===== config.mk =====
export PLATFORM = asap7
export DESIGN_NAME = instr_fetch
export DESIGN_NICKNAME = d
export VERILOG_FILES = /design/src/rtl/instr_fetch_pkg.sv /design/src/rtl/instr_fetch_next_pc.sv /design/src/rtl/instr_fetch.sv
export SDC_FILE = /design/constraint.sdc
export NUM_CORES = 1
export LEC_CHECK = 0
export CORE_MARGIN = 1
export CORE_UTILIZATION = 65
export CORNER = BC
export CTS_CLUSTER_DIAMETER = 25
export DETAILED_ROUTE_END_ITERATION = 10
export DONT_BUFFER_PORTS = 1
export MAX_ROUTING_LAYER = M5
export PLACE_DENSITY = 0.86
export REMOVE_ABC_BUFFERS = 1
export SETUP_SLACK_MARGIN = 20.0
export SYNTH_ARGS = -nofsm -noshare
export SYNTH_HDL_FRONTEND = slang
export SYNTH_SLANG_ARGS = --single-unit
export TNS_END_PERCENT = 100

===== constraint.sdc =====
# times in ps, capacitances in fF
create_clock -name clk -period 470 [get_ports clk]
set_input_delay 94 -clock clk [delete_from_list [all_inputs] [get_ports clk]]
set_output_delay 94 -clock clk [all_outputs]
set_load 1 [all_outputs]

===== src/rtl/instr_fetch_pkg.sv =====
// Core-wide fetch definitions: the fetch FSM encoding, the NOP word and the
// MIPS opcode values that downstream control (and checking) keys on.
package instr_fetch_pkg;

  typedef enum logic [1:0] {
    BOOT = 2'd0,
    REQ  = 2'd1,
    EXEC = 2'd2
  } fetch_state_e;

  // SLL $0,$0,0 encodes as all zeros and is the architectural NOP
  localparam logic [31:0] NOP_INSTR = 32'h0000_0000;

  localparam logic [5:0] OP_RTYPE = 6'h00;
  localparam logic [5:0] OP_J     = 6'h02;
  localparam logic [5:0] OP_BEQ   = 6'h04;
  localparam logic [5:0] OP_BNE   = 6'h05;

  // Branch immediates are 16-bit two's complement word offsets
  function automatic logic [31:0] sign_ext16(input logic [15:0] imm);
    return {{16{imm[15]}}, imm};
  endfunction

endpackage


===== src/rtl/instr_fetch_next_pc.sv =====
// Next-PC arithmetic for the fetch stage: sequential, branch and jump targets
// plus the priority select. Purely combinational; all sums wrap modulo 2^32.
module next_pc_calc
  import instr_fetch_pkg::*;
(
  input  logic [31:0] pc_i,
  input  logic [25:0] instr_index_i,
  input  logic        pc_src_i,
  input  logic        jump_i,
  output logic [31:0] pc_plus4_o,
  output logic [31:0] next_pc_o
);

  logic [31:0] branch_target;
  logic [31:0] jump_target;

  assign pc_plus4_o = pc_i + 32'd4;

  // Branch offset counts words relative to the delay-slot address (pc + 4)
  assign branch_target = pc_plus4_o + (sign_ext16(instr_index_i[15:0]) << 2);

  // J-type keeps the 256 MB region of pc + 4 and replaces the low 28 bits
  assign jump_target = {pc_plus4_o[31:28], instr_index_i, 2'b00};

  // A jump overrides a simultaneously asserted branch-taken signal
  always_comb begin
    next_pc_o = pc_plus4_o;
    if (jump_i) begin
      next_pc_o = jump_target;
    end else if (pc_src_i) begin
      next_pc_o = branch_target;
    end
  end

endmodule


===== src/rtl/instr_fetch.sv =====
// Fetch stage of the MIPS core. Holds the PC, fetches one word at a time from
// instruction memory over req/ack, presents it to control for one EXEC cycle
// (longer while stalled) and then advances the PC from control's decision.
module instr_fetch
  import instr_fetch_pkg::*;
#(
  parameter logic [31:0] RESET_PC = 32'h0000_0000
) (
  input  logic        clk,
  input  logic        rst_n,
  output logic        imem_req,
  output logic [31:0] imem_addr,
  input  logic        imem_ack,
  input  logic [31:0] imem_rdata,
  input  logic        stall,
  input  logic        pc_src,
  input  logic        jump,
  output logic [31:0] instr,
  output logic [5:0]  opcode,
  output logic [5:0]  funct,
  output logic [31:0] pc,
  output logic [31:0] pc_plus4,
  output logic        instr_valid
);

  localparam logic [31:0] RESET_PC_ALIGNED = {RESET_PC[31:2], 2'b00};

  fetch_state_e state_q, state_d;
  logic [31:0]  pc_q, pc_d;
  logic [31:0]  instr_q, instr_d;
  logic         valid_q, valid_d;
  logic [31:0]  next_pc;

  next_pc_calc u_next_pc (
    .pc_i          (pc_q),
    .instr_index_i (instr_q[25:0]),
    .pc_src_i      (pc_src),
    .jump_i        (jump),
    .pc_plus4_o    (pc_plus4),
    .next_pc_o     (next_pc)
  );

  // The request is decoded from state so it drops the instant reset asserts
  assign imem_req    = (state_q == REQ);
  assign imem_addr   = {pc_q[31:2], 2'b00};
  assign pc          = pc_q;
  assign instr       = instr_q;
  assign instr_valid = valid_q;
  assign opcode      = instr_q[31:26];
  assign funct       = instr_q[5:0];

  // State and datapath registers; reset returns to BOOT at the aligned reset PC
  always_ff @(posedge clk or negedge rst_n) begin
    if (!rst_n) begin
      state_q <= BOOT;
      pc_q    <= RESET_PC_ALIGNED;
      instr_q <= NOP_INSTR;
      valid_q <= 1'b0;
    end else begin
      state_q <= state_d;
      pc_q    <= pc_d;
      instr_q <= instr_d;
      valid_q <= valid_d;
    end
  end

  // Fetch sequencing: one idle BOOT cycle, wait for ack, execute, advance PC
  always_comb begin
    state_d = state_q;
    pc_d    = pc_q;
    instr_d = instr_q;
    valid_d = valid_q;
    unique case (state_q)
      BOOT: begin
        state_d = REQ;
      end
      REQ: begin
        if (imem_ack) begin
          instr_d = imem_rdata;
          valid_d = 1'b1;
          state_d = EXEC;
        end
      end
      EXEC: begin
        if (!stall) begin
          pc_d    = next_pc;
          valid_d = 1'b0;
          state_d = REQ;
        end
      end
      default: begin
        state_d = BOOT;
        valid_d = 1'b0;
      end
    endcase
  end

endmodule

==> results of run 1 <==
==> final timing paths <==
check | startpoint | to | slack, ps | depth (start not counted)
worst min-delay path | rst_n | pc[15] | 28 | 0
min in group clk | imem_rdata[4] | instr[4] | 44 | 1
worst max-delay path | pc[3] | pc_plus4[31] | 31 | 6
max in group asynchronous | rst_n | instr[1] | 414 | 0
worst min register to register | pc[22] | pc[22] | 45 | 1
worst max register to register | pc[2] | pc[19] | 44 | 13
==> layer usage <==
metal / vias up / global-route usage (%) / share of wire (%)
M7: - / - / 0
M6: 0 / - / 0
M5: 0 / 3.810 / 4.6
M4: 176 / 5.400 / 15
M3: 687 / 27.45 / 49
M2: 4152 / 27.98 / 32
M1: 2714 / - / -
==> through the flow <==
stage,instance area [µm²],utilization (%),hold WS [ps],std cells
2_1_floorplan,94.46,-,40.72,786
3_3_place_gp,97.72,65.04,42.55,883
3_5_place_dp,97.72,65.04,43.55,883
4_1_cts,99.48,66.21,26.37,900
5_1_grt,100.0,66.56,26.29,906
6_report,100.0,66.56,28.12,906
==> state kept, by name, summed over array words and instances (netlist names) <==
signal	cells
instr_valid	1
pc	30
state_q	2
instr	32
==> area by class of cell <==
cell class / count / area [µm²] / share of cell area (%)
tap: 90 / 2.624 / 2.624
timing repair buffer: 14 / 1.210 / 1.210
tie: 71 / 3.106 / 3.105
clock inverter: 5 / 0.4520 / 0.4520
sequential: 65 / 24.64 / 24.64
clock buffer: 11 / 1.225 / 1.225
inverter: 94 / 4.199 / 4.199
multi-input combinational: 556 / 62.55 / 62.55
==> power by group <==
group / total, µW / switching, µW / internal (µW)
clock network: 158 / 88.7 / 69.6
registers: 509 / 157 / 351
logic: 1560 / 809 / 748
==> kinds of logic (layout without fill, tap and decap cells) <==
kind of cell               Yosys count  after routing  synth area share, %
AOI/OAI and AO/OA                  241            241                29.38
and+or+nand+nor                    264            264                24.96
other                                2             71              0.08722
DFF                                 65             65                24.57
xor gates and xnor gates            40             40                6.411
buffers and inverters              201            124                13.01
adders and majority gates           11             11                1.585
==> critical path, stage by stage (launching register included) <==
cell and delay, ps:
DFFASRHQNx1 67, OR5x1 44, OR5x2 58, OR3x1 32, OR3x1 37, OR3x1 28, XNOR2x2 25
==> Yosys cell counts (18+ instances only) <==
library cell	instances
INVx1	88
BUFx2	86
AO21x1	85
DFFASRHQNx1	65
NOR2x1	56
OR3x1	42
XNOR2x2	36
AND2x2	35
AND3x1	32
OA21x2	32
NAND2x1	27
OR2x2	18
==> timing repair <==
action / 4_1_cts / 5_1_grt
setup endpoints to repair: 2 / 1
setup buffers: 1 / 6
resized for setup: 1 / 0
endpoints found under the hold margin: 0 / 0
==> impl_results.md, run 1 <==
- Status: complete, no violations
- Crit Path Class: reg2out
- CP Launch Type: register
- M2 wire length: 732 µm
- Initial Util: 66.75%
- CTS tree: done
- Synth warnings: 1
- Post-DP HPWL: 1.709 mm
- IO buf count: 0
- Hold crit path type: in2async
- Clk Latency, worst-skew pair: 48 ps
- DRC violation total after the first TritonRoute iteration: 270
- Mean Syn Cell Area: 0.1217 µm²
- Yosys top cell area share: 24.57%
- Max_slew headroom: 33.24%
- RSZ-0062 raised after global routing: false
- Via Count: 7,729
- DRT antenna net count: 0
- Arr. time, crit path: 345 ps
- Synth Register Bits: 65
- RD Place Congestion: 0.6464
- Largest net degree at the start of global routing: 66
- Crit path max fanout: 11
- Hold-fix buffers, CTS: 0
- Core area: 150.2 µm²
- WL final: 2.318 mm
- Pre-CTS setup slack: 38.96 ps
- Post-synthesis cell area: 100.3 µm²
- WL/cell: 2.558 µm
- Fin. max-slew vios: 0
- # diodes: 0
- DIE AREA: 208.0 µm²
- Layout cell share with drive strength beyond 1: 27.94%
- CTS clk-pin slew, worst paths: 18 ps
- Most frequent cells in the layout: 88 x INVx1, 85 x AO21x1, 65 x DFFASRHQNx1, 65 x TIEHIx1, 56 x NOR2x1
- Total GRT Usage: 17.27%
- P_leak: 0.05307 µW
- Setup Skew: 3.419 ps
- Tcrit/Tclk final: 93.39%
- Total negative slack: 0 ps
- Clk buf depth: 2
- First-pass GRT wire length: 3.536 mm
- VDD IR-drop max: 5272 µV
- IO Count: 180
- FMAX: 2278 MHz
- Commonest non-fill, non-tap cell in the layout: INVx1
- Synth async-reset ratio: 100.0%
- Power Total: 2224 µW
- # fillers: 771
- Via density: 8.531
- Final setup viols: 0
- Vias in the first global route: 6,857
- Routed wl M4: 337 µm
- Fin worst setup slack: 31.08 ps
- Total length of routed M3 wires: 1.142 mm
- Post-Syn Instances: 824
- Netlist cell types: 51
- CTS sink count: 65
- Sequential element share of the synthesized area: 24.57%
- Cell Rows: 45
- Die height: 14.42 µm
- Ys flop type: DFFASRHQNx1
- H-tree depth: 3
- Worst path required time: 376 ps
- Num CTS Buffers: 9
- P&R area growth vs syn: -0.2911%
- # DRC: 0
- Clk root buf: BUFx4
- Total congestion overflow: 0
- Hold Violations, Final: 0
- Max_cap viols: 0
- Drt pass-1 iters: 4
- PD cells: 22,240 nW/µm²
- Synth top area cells: DFFASRHQNx1 25%, AO21x1 7.4%, BUFx2 6.3%
- Clock period minus worst slack: 438.9 ps
- Setup crit end kind: output pin
- Measured slew at the worst slew-check pin: 213.6 ps
- Area leader, netlist: DFFASRHQNx1
- Final nets: 851
- Die width: 14.42 µm
Note: power is estimated with default switching activity, not from simulation.
==> run 2, diff against run 1 <==
--- a/config.mk
+++ b/config.mk
@@ -5,10 +5,10 @@
 export SDC_FILE = /design/constraint.sdc
 export NUM_CORES = 1
 export LEC_CHECK = 0
-export CORE_MARGIN = 1
+export CORE_MARGIN = 2.5
 export CORE_UTILIZATION = 65
 export CORNER = BC
-export CTS_CLUSTER_DIAMETER = 25
+export CTS_CLUSTER_DIAMETER = 8
 export DETAILED_ROUTE_END_ITERATION = 10
 export DONT_BUFFER_PORTS = 1
 export MAX_ROUTING_LAYER = M5
==> run 2 against run 1 <==
Utilization increased by 0.69 points; non-clock buffer count grew 5; flip-flop and latch count unchanged; clock power barely moved; clock skew is 0.47 ps higher; sequential power hardly changed; largest power group unchanged.
==> impl_results.md, run 2 (synthesized netlist as in run 1, its figures left out) <==
- Commonest non-fill, non-tap cell in the layout: INVx1
- Max_slew headroom: 32.36%
- Pre-CTS setup slack: 31.65 ps
- DRT antenna net count: 0
- CP Launch Type: register
- Sw frac: 48.21%
- Setup crit end kind: output pin
- Most frequent cells in the layout: 88 x INVx1, 85 x AO21x1, 65 x DFFASRHQNx1, 65 x TIEHIx1, 56 x NOR2x1
- Total congestion overflow: 0
- Post-DP HPWL: 1.923 mm
- RD Place Congestion: 0.6360
- IO buf count: 0
- Largest net degree at the start of global routing: 66
- WL final: 2.561 mm
- Measured slew at the worst slew-check pin: 216.4 ps
- VDD IR-drop max: 5311 µV
- Via Count: 7,733
- Max_cap viols: 0
- Max reg flops: 32
- Hold-fix buffers, CTS: 0
- Layer with the highest usage: M3
- Clk root buf: BUFx4
- Fin util: 67.25%
- # DRC: 0
- Status: complete, no violations
- GRT M3 Usage: 19.42%
- FMAX: 2287 MHz
- Fin worst setup slack: 32.70 ps
- CTS tree: done
- # diodes: 0
- Sequential fraction of design power: 22.7%
- CTS sink count: 65
- P&R area growth vs syn: 0.7408%
- Final Non-Filler Cells: 911
- Worst path required time: 376 ps
- Total GRT Usage: 12.70%
- DRC violation total after the first TritonRoute iteration: 229
- Total negative slack: 0 ps
- CTS clk-pin slew, worst paths: 21 ps
- Drt pass-1 iters: 4
- First-pass GRT wire length: 3.763 mm
- Hold Violations, Final: 0
- Die height: 17.42 µm
- # fillers: 779
- Final nets: 856
- H-tree depth: 3
- M4 GRT Util: 6.147%
- PD cells: 22,180 nW/µm²
- Pint: 1161 µW
- WL/cell: 2.811 µm
- Setup Skew: 3.892 ps
- Clock period minus worst slack: 437.3 ps
- Via density: 8.488
- Tcrit/Tclk final: 93.04%
- Clk buf depth: 2
- Combinational group share of total power: 70.3%
- Num CTS Buffers: 9
- Initial Util: 66.75%
- NetSw: 1081 µW
- DIE AREA: 303.5 µm²
- Final setup viols: 0
- Hold crit path type: in2async
- Crit Path Class: reg2out
- P_leak: 0.05384 µW
- Clock network power share: 7.1%
- Clk Latency, worst-skew pair: 50 ps
- Arr. time, crit path: 343 ps
- Die width: 17.42 µm
- RSZ-0062 raised after global routing: false
- Fin. max-slew vios: 0
- Core area: 150.2 µm²
- Final hold slack: 24.40 ps
- Crit path max fanout: 8
- Cell count after placement: 883
- Vias in the first global route: 6,733
- Layout cell share with drive strength beyond 1: 28.38%
- Cell Rows: 45
- GR Util M2: 18.67%
- IO Count: 180
## run 2: cell count changes in the layout (fill, tap and decap cells not counted), sizes merged
cell,previous run,this run
CKINVDC,0,3
INV,99,98
BUF,25,28
## run 2: final timing paths
kind                           endpoint  slack (ps)  depth (start not counted)           start
min in group clk              instr[29]          42                          1  imem_rdata[29]
setup / recovery           pc_plus4[31]          33                          6           pc[2]
hold / removal                   pc[17]          24                          0           rst_n
setup reg to reg                 pc[23]          34                         14           pc[3]
max in group asynchronous      instr[0]         414                          0           rst_n
hold reg to reg                  pc[22]          44                          1          pc[22]
## run 2: routing by layer
layer,vias to the layer above,wire [µm],share of wire [%]
M1,2724,-,-
M2,4092,726,28
M3,754,1225,48
M4,163,464,18
M5,0,145,5.7
M6,0,0,0
M7,-,0,0
## run 2: layout make-up
cell class              count  area (µm²)  share of cell area (%)
multi-input cells         556       62.55                   61.91
inverters                  94       4.199                   4.156
clock inverters             7       1.356                   1.342
repair buffers             19       1.648                   1.631
clock buffers               9      0.9185                  0.9091
tie cells                  71       3.106                   3.074
well taps                  90       2.624                   2.597
flip-flops and latches     65       24.64                   24.39
## run 2: power groups by stage
stage	registers, µW	logic (µW)	clock network, µW
floorplan	508	1370	0
global placement	515	1520	0
detailed placement	518	1540	0
CTS	510	1550	158
global route	516	1640	165
finish	508	1580	158
## run 2: metrics by stage
stage                     power [µW]  cell area, µm²
after floorplan                 1881           94.46
after global placement          2031           97.72
after detailed placement        2059           97.72
after CTS                       2218           100.1
after global routing            2318           101.0
final                           2241           101.0
## run 2: critical path, cell delays in order, from the launching register on
cell	delay, ps
DFFASRHQNx1	68
OR5x1	49
OR5x2	52
OR3x1	29
OR3x1	37
OR3x1	28
XNOR2x2	25
## run 2: timing repair
action / CTS / global route
setup endpoints to repair: 2 / 2
gates resized for setup: 1 / 0
pin swaps: 0 / 2
setup buffers: 1 / 11
==> run 3, diff against run 2 <==
--- a/config.mk
+++ b/config.mk
@@ -12,10 +12,9 @@
 export DETAILED_ROUTE_END_ITERATION = 10
 export DONT_BUFFER_PORTS = 1
 export MAX_ROUTING_LAYER = M5
-export PLACE_DENSITY = 0.86
+export PLACE_DENSITY = 0.84
 export REMOVE_ABC_BUFFERS = 1
 export SETUP_SLACK_MARGIN = 20.0
 export SYNTH_ARGS = -nofsm -noshare
 export SYNTH_HDL_FRONTEND = slang
 export SYNTH_SLANG_ARGS = --single-unit
-export TNS_END_PERCENT = 100
==> run 3 against run 2 <==
Global-route usage shrank 0.19 points; largest power group unchanged; highest routed layer unchanged; combinational power is essentially flat; total power grew 0.44%; sequential share of layout area is essentially flat; register-to-register slack gained 8 ps; clock skew shrank 0.99 ps; setup slack lost 5.4 ps; worst hold slack gained 1.0 ps.
==> impl_results.md, run 3 (synthesized netlist as in run 1, its figures left out) <==
- # DRC: 0
- Clk root buf: BUFx4
- Final nets: 855
- Placed Area: 97.89 µm²
- Arr. time, crit path: 349 ps
- Hold-fix buffers, CTS: 0
- Setup crit end kind: output pin
- Final hold slack: 25.42 ps
- CTS clk-pin slew, worst paths: 18 ps
- Vias in the first global route: 6,735
- P_leak: 0.05357 µW
- WL/cell: 2.764 µm
- R2R Setup Slk: 42 ps
- Total GRT Usage: 12.52%
- PD cells: 22,330 nW/µm²
- Core area: 150.2 µm²
- Cell Rows: 45
- Clock period minus worst slack: 442.7 ps
- P&R area growth vs syn: 0.5374%
- Cell count after placement: 885
- Commonest non-fill, non-tap cell in the layout: INVx1
- Fin. max-slew vios: 0
- Final Cell Area: 100.8 µm²
- Hold Violations, Final: 0
- R2R depth: 15
- Drt pass-1 iters: 4
- VDD IR-drop max: 4725 µV
- Crit path max fanout: 11
- CP Launch Type: register
- Setup Skew: 2.897 ps
- Measured slew at the worst slew-check pin: 218.6 ps
- Initial Util: 66.75%
- RSZ-0062 raised after global routing: false
- Fin util: 67.11%
- Final setup viols: 0
- Die height: 17.42 µm
- Max_slew headroom: 31.70%
- WL final: 2.515 mm
- Post-DP HPWL: 1.925 mm
- First-pass GRT wire length: 3.719 mm
- R2R Path End: pc[29]
- RD Place Congestion: 0.6806
- Hold crit path type: in2async
- Num CTS Buffers: 9
- Total negative slack: 0 ps
- IO Count: 180
- Worst path required time: 376 ps
- Most frequent cells in the layout: 88 x INVx1, 85 x AO21x1, 65 x DFFASRHQNx1, 65 x TIEHIx1, 56 x NOR2x1
- Final Non-Filler Cells: 910
- FMAX: 2259 MHz
- Layout cell share with drive strength beyond 1: 28.29%
- DIE AREA: 303.5 µm²
- CTS sink count: 65
- DRT antenna net count: 0
- Clk Latency, worst-skew pair: 49 ps
- H-tree depth: 3
- DRC violation total after the first TritonRoute iteration: 236
- Total congestion overflow: 0
- Via Count: 7,614
- Tcrit/Tclk final: 94.18%
- Max_cap viols: 0
- Status: complete, no violations
- CTS tree: done
- Via density: 8.367
- Clk buf depth: 2
- # diodes: 0
- Largest net degree at the start of global routing: 66
- Max reg flops: 32
- IO buf count: 0
- Crit Path Class: reg2out
- RR Startpoint: pc[4]
- Die width: 17.42 µm
## run 3: cell types whose count changed in the layout (fill, tap and decap cells not counted), sizes merged
cell | before | now
CKINVDC | 3 | 2
## run 3: worst max-delay path by stage
stage	slack, ps	to	cells after the start	start
floorplan	38	pc[29]	12	pc[2]
global route	20	pc_plus4[31]	6	pc[10]
global placement	53	pc[29]	14	pc[2]
finish	27	pc_plus4[31]	6	pc[10]
detailed placement	47	pc[29]	14	pc[2]
CTS	26	pc_plus4[31]	6	pc[4]
## run 3: per-stage QoR
stage / setup WS (ps) / total power, µW
floorplan: 38.47 / 1881
global placement: 52.94 / 2036
detailed placement: 46.61 / 2062
CTS: 26.40 / 2228
global route: 20.49 / 2329
finish: 27.33 / 2251
## run 3: cell type report
cell class	instances	area (µm²)
well taps	90	2.624
tie cells	71	3.106
clock buffers	10	1.152
inverters	94	4.199
multi-input cells	556	62.55
fillers	765	49.41
clock inverters	6	0.9914
flip-flops and latches	65	24.64
repair buffers	18	1.575
## run 3: repair_timing
action,4_1_cts,5_1_grt
gates resized for setup,1,0
setup buffers,1,8
setup endpoints to repair,1,1
## run 3: power by group
group	total (µW)	internal, µW	switching, µW
Clock	166	69.5	96.2
Combinational	1590	758	829
Sequential	499	351	148
## run 3: worst max-delay path: stages (launching register included)
cell and delay [ps]:
DFFASRHQNx1 67, OR4x2 47, OR5x2 58, OR3x1 32, OR3x1 37, OR3x1 28
XNOR2x2 26
## run 3: routing by layer
metal  vias up  routed length (µm)  GRT usage [%]
M7           -                   0              -
M6           0                   0              -
M5           0                 111          2.857
M4         154                 462          5.888
M3         667                1192          19.02
M2        4071                 749          19.23
M1        2722                   -              -
